## config.mk

```make
export PLATFORM = ihp-sg13g2
export DESIGN_NAME = varredura_tabuleiro
export DESIGN_NICKNAME = d
export VERILOG_FILES = /design/src/rtl/varredura_tabuleiro_pkg.sv /design/src/rtl/sincronizador_2ff.sv /design/src/rtl/varredura_tabuleiro.sv
export SDC_FILE = /design/constraint.sdc
export NUM_CORES = 1
export LEC_CHECK = 0
export ABC_AREA = 1
export BUFFER_PORTS_ARGS = -buffer_cell sg13g2_buf_2
export CORE_UTILIZATION = 57
export DETAILED_ROUTE_END_ITERATION = 10
export GPL_ROUTABILITY_DRIVEN = 0
export MAX_ROUTING_LAYER = Metal4
export PLACE_DENSITY = 0.81
export REMOVE_ABC_BUFFERS = 1
export SYNTH_ARGS = -nofsm -noshare
export SYNTH_HDL_FRONTEND = slang
export SYNTH_SLANG_ARGS = --single-unit
```

## constraint.sdc

```tcl
create_clock -name clock -period 1.7 [get_ports clock]
set_input_delay 0.085 -clock clock [delete_from_list [all_inputs] [get_ports clock]]
set_output_delay 0.085 -clock clock [all_outputs]
set_load 0.02 [all_outputs]
```

## src/rtl/varredura_tabuleiro_pkg.sv

```systemverilog
// varredura_tabuleiro_pkg: board geometry, scanner FSM states and small helpers
package varredura_tabuleiro_pkg;
    localparam int ROWS = 4;
    localparam int COLS = 4;
    localparam int RW   = $clog2(ROWS);

    typedef enum logic [1:0] {
        ST_SCAN     = 2'd0,
        ST_DEBOUNCE = 2'd1,
        ST_EMIT     = 2'd2,
        ST_RELEASE  = 2'd3
    } estado_t;

    function automatic logic [ROWS-1:0] row_onehot(input logic [RW-1:0] idx);
        return ROWS'(1) << idx;
    endfunction

    // more than one column active in the same sample
    function automatic logic multiplas(input logic [COLS-1:0] c);
        return (c & (c - COLS'(1))) != '0;
    endfunction
endpackage

```

## src/rtl/sincronizador_2ff.sv

```systemverilog
// sincronizador_2ff: width-parameterised two-flop synchroniser for asynchronous inputs
module sincronizador_2ff #(
    parameter int W = 4
) (
    input  logic         clock,
    input  logic         reset,
    input  logic [W-1:0] d,
    output logic [W-1:0] q
);
    logic [W-1:0] meta;

    always_ff @(posedge clock or posedge reset) begin
        if (reset) begin
            meta <= '0;
            q    <= '0;
        end else begin
            meta <= d;
            q    <= meta;
        end
    end
endmodule

```

## src/rtl/varredura_tabuleiro.sv

```systemverilog
// varredura_tabuleiro: scans a 4x4 board switch matrix and emits one debounced move per key press
module varredura_tabuleiro
    import varredura_tabuleiro_pkg::*;
#(
    parameter int SCAN_DWELL = 4,
    parameter int DEBOUNCE   = 50000,
    parameter int PULSE_LEN  = 2
) (
    input  logic            clock,
    input  logic            reset,
    input  logic            habilitar,
    input  logic [COLS-1:0] colunas_tab,
    output logic [ROWS-1:0] linhas_tab,
    output logic [ROWS-1:0] jogadaFileira,
    output logic [COLS-1:0] jogadaColuna,
    output logic            temJogada,
    output logic            db_multipla,
    output logic [1:0]      db_estado
);
    localparam int DW = $clog2(SCAN_DWELL);
    localparam int BW = $clog2(DEBOUNCE + 1);
    localparam int PW = $clog2(PULSE_LEN + 1);

    estado_t         estado, estado_d;
    logic [RW-1:0]   row, row_d;
    logic [DW-1:0]   dwell, dwell_d;
    logic [BW-1:0]   deb, deb_d;
    logic [PW-1:0]   pul, pul_d;
    logic [COLS-1:0] cols, cand, cand_d;
    logic [ROWS-1:0] linhas_d, fil_d;
    logic [COLS-1:0] col_d;
    logic            tem_d, mult_d;

    sincronizador_2ff #(.W(COLS)) u_sinc (
        .clock(clock),
        .reset(reset),
        .d    (colunas_tab),
        .q    (cols)
    );

    assign db_estado = estado;

    always_ff @(posedge clock or posedge reset) begin
        if (reset) begin
            estado        <= ST_SCAN;
            row           <= '0;
            dwell         <= '0;
            deb           <= '0;
            pul           <= '0;
            cand          <= '0;
            linhas_tab    <= ROWS'(1);
            jogadaFileira <= '0;
            jogadaColuna  <= '0;
            temJogada     <= 1'b0;
            db_multipla   <= 1'b0;
        end else begin
            estado        <= estado_d;
            row           <= row_d;
            dwell         <= dwell_d;
            deb           <= deb_d;
            pul           <= pul_d;
            cand          <= cand_d;
            linhas_tab    <= linhas_d;
            jogadaFileira <= fil_d;
            jogadaColuna  <= col_d;
            temJogada     <= tem_d;
            db_multipla   <= mult_d;
        end
    end

    // counters only advance while below their terminal value, so they never wrap
    always_comb begin
        estado_d = estado;
        row_d    = row;
        dwell_d  = '0;
        deb_d    = '0;
        pul_d    = '0;
        cand_d   = cand;
        fil_d    = jogadaFileira;
        col_d    = jogadaColuna;
        mult_d   = 1'b0;
        case (estado)
            ST_SCAN: begin
                if (dwell != DW'(SCAN_DWELL - 1)) begin
                    dwell_d = dwell + DW'(1);
                end else if (cols != '0 && !multiplas(cols)) begin
                    estado_d = ST_DEBOUNCE;
                    cand_d   = cols;
                end else begin
                    row_d  = row + RW'(1);
                    mult_d = multiplas(cols);
                end
            end
            ST_DEBOUNCE: begin
                if (cols != cand) begin
                    estado_d = ST_SCAN;
                end else if (deb == BW'(DEBOUNCE - 1)) begin
                    estado_d = ST_EMIT;
                    fil_d    = row_onehot(row);
                    col_d    = cand;
                end else begin
                    deb_d = deb + BW'(1);
                end
            end
            ST_EMIT: begin
                estado_d = pul == PW'(PULSE_LEN - 1) ? ST_RELEASE : ST_EMIT;
                pul_d    = pul == PW'(PULSE_LEN - 1) ? '0 : pul + PW'(1);
            end
            default: begin
                if (cols == '0 && deb == BW'(DEBOUNCE - 1)) begin
                    estado_d = ST_SCAN;
                    row_d    = row + RW'(1);
                end else if (cols == '0) begin
                    deb_d = deb + BW'(1);
                end
            end
        endcase
        if (!habilitar) begin
            estado_d = ST_SCAN;
            row_d    = '0;
            dwell_d  = '0;
            deb_d    = '0;
            pul_d    = '0;
            mult_d   = 1'b0;
        end
        linhas_d = habilitar ? row_onehot(row_d) : '0;
        tem_d    = estado_d == ST_EMIT;
    end
endmodule

```

==> metrics.md <==
| Metric | Value |
|---|---|
| Worst-path clk slew | 0.05 ns |
| # setup viols final | 0 |
| Fin. Hold Viols | 0 |
| Synth unique cells | 26 |
| Slew margin rel. | 0.888 |
| RR Startpoint | deb[0] |
| DRT iter0 DRCs | 60 |
| DR pass1 iterations | 4 |
| Top cells by count, synth | 50 x dfrbpq_1, 33 x nor2_1, 30 x inv_1, 28 x nand2_1, 15 x nor3_1 |
| Launch point of the critical path | deb[0] |
| RSZ-0062 raised after global routing | false |
| Worst hold slack | 0.0660 ns |
| H-tree depth | 3 |
| First-pass GRT wire length | 8580 um |
| Worst Skew | 0.00559 ns |
| Synth Cell Area | 3840 sq um |
| Pin slew with the least headroom to its limit | 0.281 ns |
| Die area | 13700 sq um |
| Status | completed |
| Arr. time, crit path | 1.64 ns |
| Worst path required time | 1.82 ns |
| Hold WC Path Type | primary input to flop |
| Share of layout cells above drive strength 1 | 0.147 |
| # DRC | 0 |
| Synth Instances | 214 |
| Initial antenna violation count | 0 |
| Gr ovfl total | 0 |
| Vias per cell | 5.62 |
| Synth-to-Final Area Change | 13.0% |
| PD cells | 511 nW/um^2 |
| Cell Rows | 21 |
| Vias in the first global route | 1526 |
| Clk Latency, worst-skew pair | 0.23 ns |
| Worst-case clock buffer depth | 2 |
| Post-CTS setup buffers | 0 |
| Ys Warns | 1 |
| Setup crit start kind | flop |
| I/O Buffers | 22 |
| Total track usage | 0.0778 |
| Peak Freq | 657 MHz |
| Post_cts resized | 0 |
| Total core area | 6480 sq um |
| Initial Utilization | 0.592 |
| Pre-CTS WS | 0.201 ns |
| Synth top area share | 0.638 |
| Mean Syn Cell Area | 17.9 sq um |
| Cell accounting for the most synthesized area | dfrbpq_1 |
| Clk sinks | 50 |
| Max_cap viols | 0 |
| Antenna-violating nets left | 0 |
| Core Util, Final | 0.670 |
| Static Leak | 0.156 uW |
| Max-fanout violation count | 0 |
| Count leader, synth | dfrbpq_1 |
| Routed via count | 1488 |
| # Taps | 0 |
| Synth area leaders | dfrbpq_1 64%, nor2_1 6.2%, nand2_1 5.3%, inv_1 4.3%, nor3_1 3.5% |
| Clk Tree Root Cell | buf_4 |
| Total Nets Final | 268 |
| Flops & latches, synth | 50 |
| Die width | 117 um |
| Drt total wl | 5150 um |
| Worst Hold Launch | habilitar |
| Final worst-path cycle share | 0.895 |
| Ys flop type | dfrbpq_1 |
| Max FO, Critical Path | 4 |
| Setup ws final | 0.178 ns |
| Max Slew Vio Count | 0 |
| Routed length per instance | 19.4 um |
| Ports | 23 |
| Setup TNS Final | 0 ns |
| Inserted Clock Buffers | 9 |
| Diode count | 0 |
| Setup Crit Path Kind | flop to flop |
| Worst vdd ir | 3.64 mV |
| Fin crit period | 1.52 ns |
| CTS tree | done |
| Setup crit end kind | flop |
| Post-synthesis sequential area ratio | 0.638 |
| Largest net degree at the start of global routing | 9 |
| DP HPWL | 3950 um |
| Die Span Y | 117 um |
| Hold-fix buffers, CTS | 4 |
[per-stage QoR]
| stage | instances | power [uW] | area [sq um] |
|---|---|---|---|
| detailed placement | 246 | 1780 | 4110 |
| floorplan | 212 | 1750 | 3820 |
| CTS | 265 | 2230 | 4340 |
| finish | 265 | 2220 | 4340 |
| global placement | 246 | 1780 | 4110 |
| global route | 265 | 2280 | 4340 |
[power by group]
group	internal (uW)	total (uW)	switching [uW]
registers	1640	1660	18.2
clock network	206	456	251
logic	42.0	102	59.7
[registers in the layout (all words and copies together), names as in the netlist]
| name | cells |
|---|---|
| deb | 16 |
| jogadaColuna | 4 |
| u_sinc.meta | 4 |
| db_multipla | 1 |
| linhas_tab | 4 |
| temJogada | 1 |
| u_sinc.q | 4 |
| cand | 4 |
| dwell | 2 |
| db_estado | 2 |
| pul | 2 |
| jogadaFileira | 4 |
| row | 2 |
[final timing paths]
kind | to | slack [ns] | cells past startpoint
worst min register to register | u_sinc.q[1] | 0.20 | 0
max in group asynchronous | deb[14] | 1.07 | 4
worst max-delay path | deb[15] | 0.18 | 9
worst max register to register | deb[15] | 0.18 | 9
min in group asynchronous | dwell[1] | 0.10 | 2
worst min-delay path | db_multipla | 0.07 | 2
[worst max-delay path, stage by stage (launching register included)]
cell and delay [ns]:
dfrbpq_1 0.21, nand2_2 0.08, nor3_2 0.13, nand4_1 0.21, nor3_2 0.17, nand4_1 0.21, nor3_2 0.18, nand2_2 0.09
nand2b_2 0.04, nor2b_2 0.09
[placed cells by master (no fill, tap or decap), types with 2 or more instances in the layout]
cell	instances
nor2_1	33
nand3_1	4
nand2_1	28
nand3b_1	2
nand4_1	4
a21oi_1	5
buf_4	9
nand2_2	2
nor3_1	15
and2_1	2
dfrbpq_1	50
buf_1	12
dlygate4sd3_1	4
mux2_1	4
a21o_1	2
o21ai_1	13
nor2b_1	5
buf_2	22
inv_1	36
nand2b_1	2
nor3_2	3
[metal layers]
metal	vias to the layer above	global-route usage	share of wire	routed length, um
Metal5	-	-	0	0
Metal4	0	0	0.0056	29
Metal3	14	0.0883	0.45	2290
Metal2	641	0.141	0.55	2820
Metal1	833	-	-	-
[final cells by class]
class                           instances  area, sq um
Sequential cell                        50         2450
Timing Repair Buffer                   38          352
Clock inverter                          6         32.7
Inverter                               30          163
Fill cell                             309         2140
Clock buffer                            9          131
Multi-Input combinational cell        132         1210
[logic make-up after synthesis]
kind of cell | count (synthesis) | synth area share
muxes | 4 | 0.0189
and+or+nand+nor | 105 | 0.237
xor gates and xnor gates | 1 | 0.00378
DFF | 50 | 0.638
AOI/OAI and AO/OA | 22 | 0.0558
buffers and inverters | 32 | 0.0463
(Power assumes the default switching activity.)
